[src/rtl/aes_result_hex_pager.sv]
// aes_result_hex_pager
// Captures one DATA_W-bit AES result through a valid/ready handshake. It then
// shows the result a page at a time on six seven-segment digits HEX0..HEX5.
// Each page is held for DWELL_CYCLES clock cycles. The display keeps looping
// over the pages until a new result is captured.
// The first full pass over the pages cannot be interrupted: in_ready stays low
// until the page counter has wrapped back to 0 once.
// Optional build macro PAGE_INDICATOR_EN:
//   - HEX5 shows the current page number (0-9).
//   - Data uses HEX0..HEX4 only, so each page carries five nibbles.
module aes_result_hex_pager #(
  parameter int DATA_W         = 128,
  parameter int DWELL_CYCLES   = 50000000,
  parameter bit SEG_ACTIVE_LOW = 1'b1,
`ifdef PAGE_INDICATOR_EN
  parameter int NPP            = 5,
`else
  parameter int NPP            = 6,
`endif
  parameter int NIBS           = DATA_W / 4,
  parameter int PAGES          = (NIBS + NPP - 1) / NPP,
  parameter int PW             = (PAGES > 1) ? $clog2(PAGES) : 1,
  parameter int TW             = (DWELL_CYCLES > 2) ? $clog2(DWELL_CYCLES) : 1
) (
  input  logic              clk,
  input  logic              reset,
  input  logic              in_valid,
  input  logic [DATA_W-1:0] in_data,
  output logic              in_ready,
  input  logic              hold,
  output logic              busy,
  output logic [PW-1:0]     page_idx,
  output logic [6:0]        HEX0,
  output logic [6:0]        HEX1,
  output logic [6:0]        HEX2,
  output logic [6:0]        HEX3,
  output logic [6:0]        HEX4,
  output logic [6:0]        HEX5
);

  localparam logic [TW-1:0] TMAX  = TW'(DWELL_CYCLES - 1);
  localparam logic [PW-1:0] PMAX  = PW'(PAGES - 1);
  localparam logic [6:0]    BLANK = SEG_ACTIVE_LOW ? 7'h7F : 7'h00;

  typedef enum logic {IDLE = 1'b0, SHOW = 1'b1} state_t;

  state_t              state_q, state_n;
  logic [TW-1:0]       timer_q, timer_n;
  logic [PW-1:0]       page_q, page_n;
  logic                shown_q, shown_n;
  logic [DATA_W-1:0]   data_p0, data_n;
  logic [6:0]          hex_n  [6];
  logic [6:0]          hex_p1 [6];
  logic                accept;

  // Seven-segment glyph for one hex nibble (active-low, bit order gfedcba).
  function automatic logic [6:0] glyph_lo(input logic [3:0] nib);
    logic [6:0] g;
    case (nib)
      4'h0: g = 7'h40;
      4'h1: g = 7'h79;
      4'h2: g = 7'h24;
      4'h3: g = 7'h30;
      4'h4: g = 7'h19;
      4'h5: g = 7'h12;
      4'h6: g = 7'h02;
      4'h7: g = 7'h78;
      4'h8: g = 7'h00;
      4'h9: g = 7'h10;
      4'hA: g = 7'h08;
      4'hB: g = 7'h03;
      4'hC: g = 7'h46;
      4'hD: g = 7'h21;
      4'hE: g = 7'h06;
      default: g = 7'h0E;
    endcase
    return g;
  endfunction

  // Converts an active-low pattern to the board polarity.
  function automatic logic [6:0] seg_pol(input logic [6:0] lo);
    return SEG_ACTIVE_LOW ? lo : ~lo;
  endfunction

  // Picks digit k of page pg out of the captured word.
  // Nibbles past the end of the word are shown blank.
  function automatic logic [6:0] data_digit(input logic [PW-1:0]     pg,
                                            input int                k,
                                            input logic [DATA_W-1:0] d);
    int         n;
    logic [3:0] nib;
    n = int'(pg) * NPP + k;
    if (n >= NIBS) return BLANK;
    nib = 4'(d >> (4 * n));
    return seg_pol(glyph_lo(nib));
  endfunction

`ifdef PAGE_INDICATOR_EN
  // Page-number digit for HEX5. Page numbers above 9 are shown blank.
  function automatic logic [6:0] page_digit(input logic [PW-1:0] pg);
    if (int'(pg) > 9) return BLANK;
    return seg_pol(glyph_lo(4'(pg)));
  endfunction
`endif

  assign accept   = in_valid && in_ready;
  assign in_ready = (state_q == IDLE) || shown_q;
  assign busy     = (state_q == SHOW);
  assign page_idx = page_q;

  // Next-state logic.
  // A handshake takes priority over a dwell expiry or a hold.
  always_comb begin
    state_n = state_q;
    timer_n = timer_q;
    page_n  = page_q;
    shown_n = shown_q;
    data_n  = data_p0;
    case (state_q)
      IDLE: begin
        if (accept) begin
          state_n = SHOW;
          data_n  = in_data;
          timer_n = '0;
          page_n  = '0;
          shown_n = 1'b0;
        end
      end
      SHOW: begin
        if (accept) begin
          data_n  = in_data;
          timer_n = '0;
          page_n  = '0;
          shown_n = 1'b0;
        end else if (!hold) begin
          if (timer_q == TMAX) begin
            timer_n = '0;
            if (page_q == PMAX) begin
              page_n  = '0;
              shown_n = 1'b1;
            end else begin
              page_n = page_q + 1'b1;
            end
          end else begin
            timer_n = timer_q + 1'b1;
          end
        end
      end
      default: state_n = IDLE;
    endcase
  end

  // ---- stage p0: control state and captured result ----
  // Control and data registers. The data register is also cleared by reset,
  // so a result captured before reset is discarded.
  always_ff @(posedge clk or posedge reset) begin
    if (reset) begin
      state_q <= IDLE;
      timer_q <= '0;
      page_q  <= '0;
      shown_q <= 1'b0;
      data_p0 <= '0;
    end else begin
      state_q <= state_n;
      timer_q <= timer_n;
      page_q  <= page_n;
      shown_q <= shown_n;
      data_p0 <= data_n;
    end
  end

  // Digit decode for the current page.
  // All digits are blank while no result is held.
  always_comb begin
    for (int k = 0; k < 6; k++) hex_n[k] = BLANK;
    if (state_q == SHOW) begin
      for (int k = 0; k < NPP; k++) hex_n[k] = data_digit(page_q, k, data_p0);
`ifdef PAGE_INDICATOR_EN
      hex_n[5] = page_digit(page_q);
`endif
    end
  end

  // ---- stage p1: registered segment outputs ----
  // The digits follow page_idx and the data register one cycle later.
  always_ff @(posedge clk or posedge reset) begin
    if (reset) begin
      for (int k = 0; k < 6; k++) hex_p1[k] <= BLANK;
    end else begin
      for (int k = 0; k < 6; k++) hex_p1[k] <= hex_n[k];
    end
  end

  assign HEX0 = hex_p1[0];
  assign HEX1 = hex_p1[1];
  assign HEX2 = hex_p1[2];
  assign HEX3 = hex_p1[3];
  assign HEX4 = hex_p1[4];
  assign HEX5 = hex_p1[5];

endmodule
[config.mk]
export PLATFORM = ihp-sg13g2
export DESIGN_NAME = aes_result_hex_pager
export DESIGN_NICKNAME = d
export VERILOG_FILES = /design/src/rtl/aes_result_hex_pager.sv
export SDC_FILE = /design/constraint.sdc
export NUM_CORES = 1
export LEC_CHECK = 0
export BUFFER_PORTS_ARGS = -buffer_cell sg13g2_buf_2
export CAP_MARGIN = 20
export CORE_MARGIN = 20
export CORE_UTILIZATION = 39
export DETAILED_ROUTE_END_ITERATION = 8
export PLACE_DENSITY_LB_ADDON = 0.12
export SLEW_MARGIN = 20
export SYNTH_ARGS = -nofsm -noshare
export SYNTH_HDL_FRONTEND = slang
export SYNTH_SLANG_ARGS = --single-unit
export TNS_END_PERCENT = 50
[constraint.sdc]
create_clock -name clk -period 5.63 [get_ports clk]
set_input_delay 0.8445 -clock clk [delete_from_list [all_inputs] [get_ports clk]]
set_output_delay 0.8445 -clock clk [all_outputs]
set_load 0.02 [all_outputs]
* Yosys cells after proc, flatten, opt, wreduce, memory -nomap -nowiden *
Memory sizes are Yosys's and may differ from the RTL's.
Index checks and enable logic that the tools add are counted.

operators by class
  add/subtract/negate cells = 7
  $mul = 1
  div/mod/pow operators = 0
  order comparisons = 6
  eq/ne operators = 6
  shifts and indexed selects = 6
  muxes and demuxes = 45
  bitwise gates (word level) = 1
  reduce and logical (&&, ||, !) cells = 5

operators with widths
  cell                                                                     number
  128-bit by 32-bit >> shifter with 4-bit output                           5
  32-bit by 7-bit >= comparator with 1-bit output (second input constant)  5
  128-bit 2-to-1 mux                                                       1
  128-bit by 9-bit >> shifter with 4-bit output                            1
  26-bit 2-to-1 mux                                                        4
  7-bit 2-to-1 mux                                                         12
  32-bit by 3-bit adder with 32-bit output (second input constant)         2
  26-bit case mux with 2 select lines                                      1
  42-bit 2-to-1 mux                                                        1
  32-bit by 2-bit adder with 32-bit output (second input constant)         1
  32-bit by 4-bit adder with 32-bit output (second input constant)         1
  26-bit by 1-bit adder with 26-bit output (second input constant)         1
  26-bit == test (second input constant)                                   1
  1-bit 2-to-1 mux                                                         19
  3-bit 2-to-1 mux                                                         5
  6-bit by 3-bit adder with 7-bit output (second input constant)           1
  7-bit by 6-bit >= comparator with 1-bit output (second input constant)   1
  3-bit by 1-bit != test with 1-bit output (second input constant)         2
  3-bit case mux with 2 select lines                                       1
  3-bit by 2-bit multiplier with 5-bit output (second input constant)      1
  4-bit AND reduction                                                      1
  3-bit by 1-bit adder with 3-bit output (second input constant)           1
  3-bit == test (second input constant)                                    1
  3-bit by 2-bit != test with 1-bit output (second input constant)         1
  other kinds (7)                                                          7

word-level totals
  flip-flop bits (word level) = 201
  bits in latches = 0
  RAM bits = 0
  bits in read-only memories = 672
  input port bits = 132
  output and inout port bits = 47
  logic and storage cells = 94
  memories kept = 6

memory list
  memory           words  bits a word  rd ports  clocked after Yosys merged registers in  wr ports  line  RTL
  (no name shown)  16     7            1         0                                        0         59    case (nib)
  (no name shown)  16     7            1         0                                        0         59
  (no name shown)  16     7            1         0                                        0         59
  (no name shown)  16     7            1         0                                        0         59
  (no name shown)  16     7            1         0                                        0         59
  (no name shown)  16     7            1         0                                        0         59

* Logic depth before layout (Yosys ltp) *
Gate-level depths: netlist (run 1).

  depth after elaboration = 7
  mapped depth = 10
  mapped depth without buffers = 6

* Worst setup path before layout (run 1) *
No wires, ideal clock.

  kind = input port to flip-flop
  start point = input in_valid
  end point = register data_p0[58]
  library setup time = 0.122 ns
  data arrival time = 1.520 ns
  data required time = 5.508 ns
  setup slack = 3.988 ns
  cell stages on the path = 5
  buffers on the path = 3
  cells stage by stage = and2_1 > buf_1 > buf_8 > buf_1 > mux2_1

on the way
  word-level cells in the longest chain between the ends = 1

RTL lines
  item                  line  RTL
  from (decl)           27    input logic in_valid,
  1-bit logical AND     106   assign accept = in_valid && in_ready;
  to (signal assigned)  168   data_p0 <= data_n;
  to (decl)             51    logic [DATA_W-1:0] data_p0, data_n;

No other way between the ends.
A chain may end at the register's enable or synchronous reset.

* Final worst setup path (run 1) *
  start point = register page_q[1], in the netlist page_idx[1]
  end point = register hex_p1, in the netlist HEX2[3]

on the way
  word-level cells in the longest chain between the ends = 7
  elaborated cells between the ends (all ways) = 9
  classes of those cells = 1 x add/sub; 1 x mul; 1 x order compare; 1 x shift; 4 x mux; 1 x memory

RTL lines
  item                                                                       line  RTL
  from (decl)                                                                49    logic [PW-1:0] page_q, page_n;
  from (signal assigned)                                                     166   page_q <= page_n;
  3-bit by 2-bit multiplier with 5-bit output *                              92    n = int'(pg) * NPP + k;
  32-bit by 3-bit adder with 32-bit output *                                 92
  parallel branches: the longest is 3 deep, another holds memory 16 x 7 bit  --
  7-bit 2-to-1 mux *                                                         94    nib = 4'(d >> (4 * n));
  42-bit 2-to-1 mux *                                                        176   if (state_q == SHOW) begin
  to (decl)                                                                  53    logic [6:0] hex_p1 [6];

Mark *: on every way between the ends. The select of a mux whose other input is x is not followed.

==> run metrics, run 1 <==
worst vdd ir 0.00200 V; max_slew headroom 0.792; crit-path max cell delay 0.43 ns; Final Core Density 0.465; vias in the first global route 7854; Fin. Hold Viols 0; syn nets 1068; Top delay family on crit path buffers and inverters; worst hold stages 2; Routed WL 39500 µm; clk slew on worst S/H paths 0.03 ns; row count 56; Final Skew 0.00859 ns; Wirelength per Cell 33.7 µm; startpoint types flip-flop; die area 66400 µm²; Synth Flop Type dfrbpq_1; # diodes 0; Max Cap Viol 0; Yosys top cell area share 0.533; grt total ovfl 0; Crit-path slowest cell a221oi_1; unrepaired setup endpoints after global routing false; critical path data arrival time 2.49 ns; placer congestion estimate 0.504; die width 258 µm; complex-gate fraction of the synthesized area 0.0705; syn avg cell area 19.7 µm²; #FFs+latches synth 201; Levels on crit path 10; synth cell count leaders 201 x dfrbpq_1, 168 x mux2_1, 57 x nand2_1; Buffers & Inverters on Critical Path 5; initial antenna violation count 0; setup violators final 0; DRT iter0 DRCs 277; io pins 179; count of TritonRoute iterations in the first routing pass 4; mux cell area share after synthesis 0.177; residual antenna-violating net count after detailed routing 0; port bufs 178; TritonCTS clock tree done; largest area contributor in the netlist dfrbpq_1; area grow syn2layout 15.9%; area share of and/or/nand/nor cells after synthesis 0.137; post-cts resize count 0; wire length on Metal2 20800 µm; Slew @ Worst Pin 0.521 ns; final net count 1303; synth unique cells 39; YS warnings 1; CTS buffer count 31; cell area power density 247 nW/µm²; Clock Tree Buf Depth 3; worst-path cell chain buf_1, buf_1, buf_1, buf_1, mux2_1, a221oi_1, buf_1, or2_1, nand3_1, a21oi_1; setup TNS after final layout 0 ns; max-fanout violation count 0; largest family of logic cells by synthesized area multiplexers; CP endpoint kind flip-flop; cell depth of the worst flop-to-flop path 10; Total Routing Usage GR 0.0769; remaining routing DRC violations 0; FMAX 0.431 GHz; period utilization 0.412; htree depth 2; Synth Cell Area 18500 µm²; Leak 1670 nW; Die Y-Extent 258 µm; Worst Path Max Fanout 8; wire length on Metal4 332 µm; Core Area 46000 µm²; fin crit period 2.32 ns; hold crit path type reg2reg; crit path kind reg2reg; dominant cells by area after synthesis dfrbpq_1 53%, mux2_1 16%, nand2_1 2.2%; status completed; first-pass GRT wire length 58100 µm; via count 7266; Setup Fix Bufs, Post-CTS 0; largest net degree at the start of global routing 9; layout cell share with drive strength beyond 1 0.193; # hold bufs at CTS 0; vias per inst 6.19; synthesized instance count 936; Post-DP HPWL 31400 µm; most numerous cell in the Yosys netlist dfrbpq_1; sequential share of the synthesized area 0.533; clock sinks 201; XOR/XNOR share of the synthesized area 0.0204; Well Taps 0; Max Slew Vio Count 0; Worst path most repeated cell buf_1; Clock Latency Late Sink 0.30 ns; initial core utilization 0.401; worst path required time 5.80 ns; CTS Root Cell buf_8; routed wl Metal3 18400 µm
[report_power, final]
| group | total, mW | switching, mW | internal [mW] |
|---|---|---|---|
| logic | 1.25 | 0.629 | 0.621 |
| clock network | 1.23 | 0.422 | 0.809 |
| registers | 2.80 | 0.161 | 2.64 |
| total | 5.28 | 1.21 | 4.07 |
[routing by layer]
metal,share of wire,global-route usage,up-vias
Metal1,-,-,3875
Metal2,0.53,0.185,3336
Metal3,0.46,0.128,55
Metal4,0.0084,0,0
Metal5,0,0,-
[cell usage in the layout, fill, tap and decap left out, types with 2 or more instances in the layout]
cell	count
a221oi_1	23
nand3_1	26
and2_1	23
buf_1	98
a22oi_1	15
buf_16	29
nand4_1	8
nor3_1	25
nand2_2	2
inv_1	55
nand3b_1	5
or2_1	7
nor2b_1	24
xor2_1	13
nor2_1	53
a21oi_1	37
nor3_2	2
o21ai_1	36
a21o_1	9
buf_2	179
nand2_1	57
xnor2_1	13
and4_1	5
buf_8	5
mux4_1	6
dfrbpq_1	201
a21oi_2	2
nor4_1	7
and3_1	8
nand2b_1	20
mux2_1	168
or3_1	2
or4_1	3
inv_2	2
[layout make-up]
type | count | area (µm²)
Sequential cell | 201 | 9850
Clock inverter | 1 | 5.44
Clock buffer | 34 | 1430
Multi-Input combinational cell | 604 | 7490
Inverter | 56 | 308
Timing Repair Buffer | 277 | 2340
Fill cell | 2685 | 24600
[sequential cells by signal, indices dropped and copies added (netlist names)]
| register | count |
|---|---|
| shown_q | 1 |
| HEX1 | 7 |
| HEX3 | 7 |
| busy | 1 |
| HEX0 | 7 |
| HEX2 | 7 |
| HEX4 | 7 |
| data_p0 | 128 |
| page_idx | 3 |
| timer_q | 26 |
| HEX5 | 7 |
[cells by family (layout without fill, tap and decap cells)]
logic type,after synthesis,count (layout)
xor gates and xnor gates,26,26
muxes,174,174
buffers and inverters,131,368
and+or+nand+nor,282,282
DFF,201,201
AOI/OAI and AO/OA,122,122
[metrics by stage]
| stage | hold WS [ns] | setup slack [ns] | cells | total power, mW | instance area (µm²) |
|---|---|---|---|---|---|
| 6_report | 0.291 | 3.31 | 1173 | 5.28 | 21400 |
| 5_1_grt | 0.323 | 3.10 | 1173 | 5.51 | 21400 |
| 4_1_cts | 0.294 | 3.28 | 1173 | 5.31 | 21400 |
| 3_5_place_dp | 0.287 | 3.13 | 1138 | 4.07 | 20000 |
| 3_3_place_gp | 0.283 | 3.19 | 1138 | 4.07 | 20000 |
| 2_1_floorplan | 0.259 | 1.17 | 936 | 3.75 | 18500 |
[path summary, 6_finish.rpt]
path	endpoint	slack, ns	from
max reg2reg	HEX2[3]	3.31	page_idx[1]
min	timer_q[5]	0.29	timer_q[5]
max in group asynchronous	HEX2[3]	3.60	reset
min reg2reg	timer_q[5]	0.29	timer_q[5]
min in group asynchronous	data_p0[120]	0.84	reset
max	HEX2[3]	3.31	page_idx[1]
[tightest hold or removal path, stage by stage (launching register included)]
cell and delay, ns:
dfrbpq_1 0.18, a21oi_1 0.05, nor3_1 0.04
Note: power is estimated with default switching activity, not from simulation.
==> run 2, diff against run 1 <==
- clock period: 5.63 -> 2.4 ns (I/O delays scaled with it)
==> run 2 against run 1 <==
Net effect: first-iteration DRC count grew 12%; sequential share of layout area shrank 0.19 points; fmax grew 23%; clock skew shrank 0.0013 ns; combinational power grew 130%; global-route usage grew 0.068 points; utilization grew 0.19 points; power grew 130%; clock power grew 130%; highest routed layer unchanged.
==> run metrics, run 2 (same netlist as run 1, synthesis figures left out) <==
status completed; Die Y-Extent 258 µm; routed wl Metal3 18600 µm; commonest cells after routing, fill and taps aside 201 x dfrbpq_1, 185 x buf_2, 168 x mux2_1; Worst Path Max Fanout 8; max_slew headroom 0.811; # hold bufs at CTS 0; sequential power share 0.531; fin crit period 1.90 ns; wire length on Metal2 20200 µm; clk slew on worst S/H paths 0.03 ns; largest net degree at the start of global routing 9; Well Taps 0; DRT iter0 DRCs 310; startpoint types flip-flop; row count 56; port bufs 178; Sw Ratio 0.229; initial core utilization 0.401; Setup Fix Bufs, Post-CTS 0; setup TNS after final layout 0 ns; Final Core Density 0.467; Clock Tree Buf Depth 3; CP endpoint kind flip-flop; final worst slack 0.504 ns; most common cell after layout, fill and taps aside dfrbpq_1; # diodes 0; period utilization 0.790; TritonCTS clock tree done; worst-path cell chain buf_1, buf_1, mux2_1, mux2_1, a221oi_1, buf_1, nor2b_1, nor4_1, nor3_1; die area 66400 µm²; area grow syn2layout 16.4%; Worst path most repeated cell buf_1; Clock power frac 0.234; P_int 9.55 mW; crit path kind reg2reg; Post-DP HPWL 31600 µm; Max Cap Viol 0; Clock Latency Late Sink 0.30 ns; Routed WL 39400 µm; vias per inst 6.26; count of TritonRoute iterations in the first routing pass 4; cell area power density 576 nW/µm²; total power 12.4 mW; FMAX 0.528 GHz; max-fanout violation count 0; Top delay family on crit path buffers and inverters; Slew @ Worst Pin 0.475 ns; Largest register FFs 128; residual antenna-violating net count after detailed routing 0; Core Area 46000 µm²; Final Skew 0.00729 ns; final net count 1311; first-pass GRT wire length 59000 µm; Crit-path slowest cell a221oi_1; placer congestion estimate 0.504; setup violators final 0; remaining routing DRC violations 0; worst path required time 2.58 ns; io pins 179; Placed Cells incl. Taps 1146; Max Slew Vio Count 0; Wirelength per Cell 33.3 µm; die width 258 µm; critical path data arrival time 2.07 ns; Fin. Hold Viols 0; Leak 1670 nW; Total Routing Usage GR 0.0776; P_sw 2.84 mW; CTS Root Cell buf_8; CTS buffer count 31; Setup WS pre-CTS 0.497 ns; clock sinks 201; hold crit path type in2reg; initial antenna violation count 0; unrepaired setup endpoints after global routing false; grt total ovfl 0; htree depth 2; vias in the first global route 8117; Non-Filler Instances 1181; Gate power share 0.236; Largest regs data_p0: 128 flops, timer_q: 26 flops; layout cell share with drive strength beyond 1 0.198; wire length on Metal4 590 µm; worst vdd ir 0.00789 V; via count 7396; Buffers & Inverters on Critical Path 3; Top reg by flops data_p0; post-cts resize count 0; crit-path max cell delay 0.37 ns
[run 2: power groups by stage]
stage               Sequential [mW]  Combinational [mW]  Clock (mW)
detailed placement             6.62                2.94           0
CTS                            6.59                2.96        2.92
global route                   6.68                3.26        3.04
floorplan                      6.48                2.29           0
finish                         6.58                2.92        2.89
global placement               6.64                2.92           0
[run 2: worst paths after layout]
path / from / to / slack [ns] / cells after the start
worst min register to register: timer_q[5] / timer_q[5] / 0.30 / 2
min in group asynchronous: reset / data_p0[27] / 0.34 / 2
worst min-delay path: in_data[92] / data_p0[92] / 0.25 / 2
worst max-delay path: page_idx[2] / HEX2[0] / 0.50 / 9
max in group asynchronous: reset / timer_q[3] / 1.36 / 5
worst max register to register: page_idx[2] / HEX2[0] / 0.50 / 9
[run 2: area by class of cell]
class | instances | area [µm²]
Sequential cell | 201 | 9850
Clock buffer | 34 | 1430
Clock inverter | 1 | 5.44
Multi-Input combinational cell | 604 | 7490
Fill cell | 2681 | 24500
Inverter | 56 | 310
Timing Repair Buffer | 285 | 2420
[run 2: routing by layer]
metal   vias up  share of wire  global-route usage
Metal2     3418           0.51               0.185
Metal3       83           0.47               0.131
Metal1     3895              -                   -
Metal4        0          0.015                   0
Metal5        -              0                   0
[run 2: stage by stage]
step / hold WS (ns) / instance area (µm²)
5_1_grt: 0.208 / 21500
4_1_cts: 0.221 / 21500
6_report: 0.246 / 21500
3_3_place_gp: 0.284 / 20100
3_5_place_dp: 0.295 / 20100
2_1_floorplan: 0.259 / 18500
[run 2: worst register-to-register path: stages, from the launching register on]
cell and delay, ns:
dfrbpq_1 0.23, buf_1 0.18, buf_1 0.19, mux2_1 0.19
mux2_1 0.12, a221oi_1 0.37, buf_1 0.21, nor2b_1 0.06
nor4_1 0.15, nor3_1 0.07
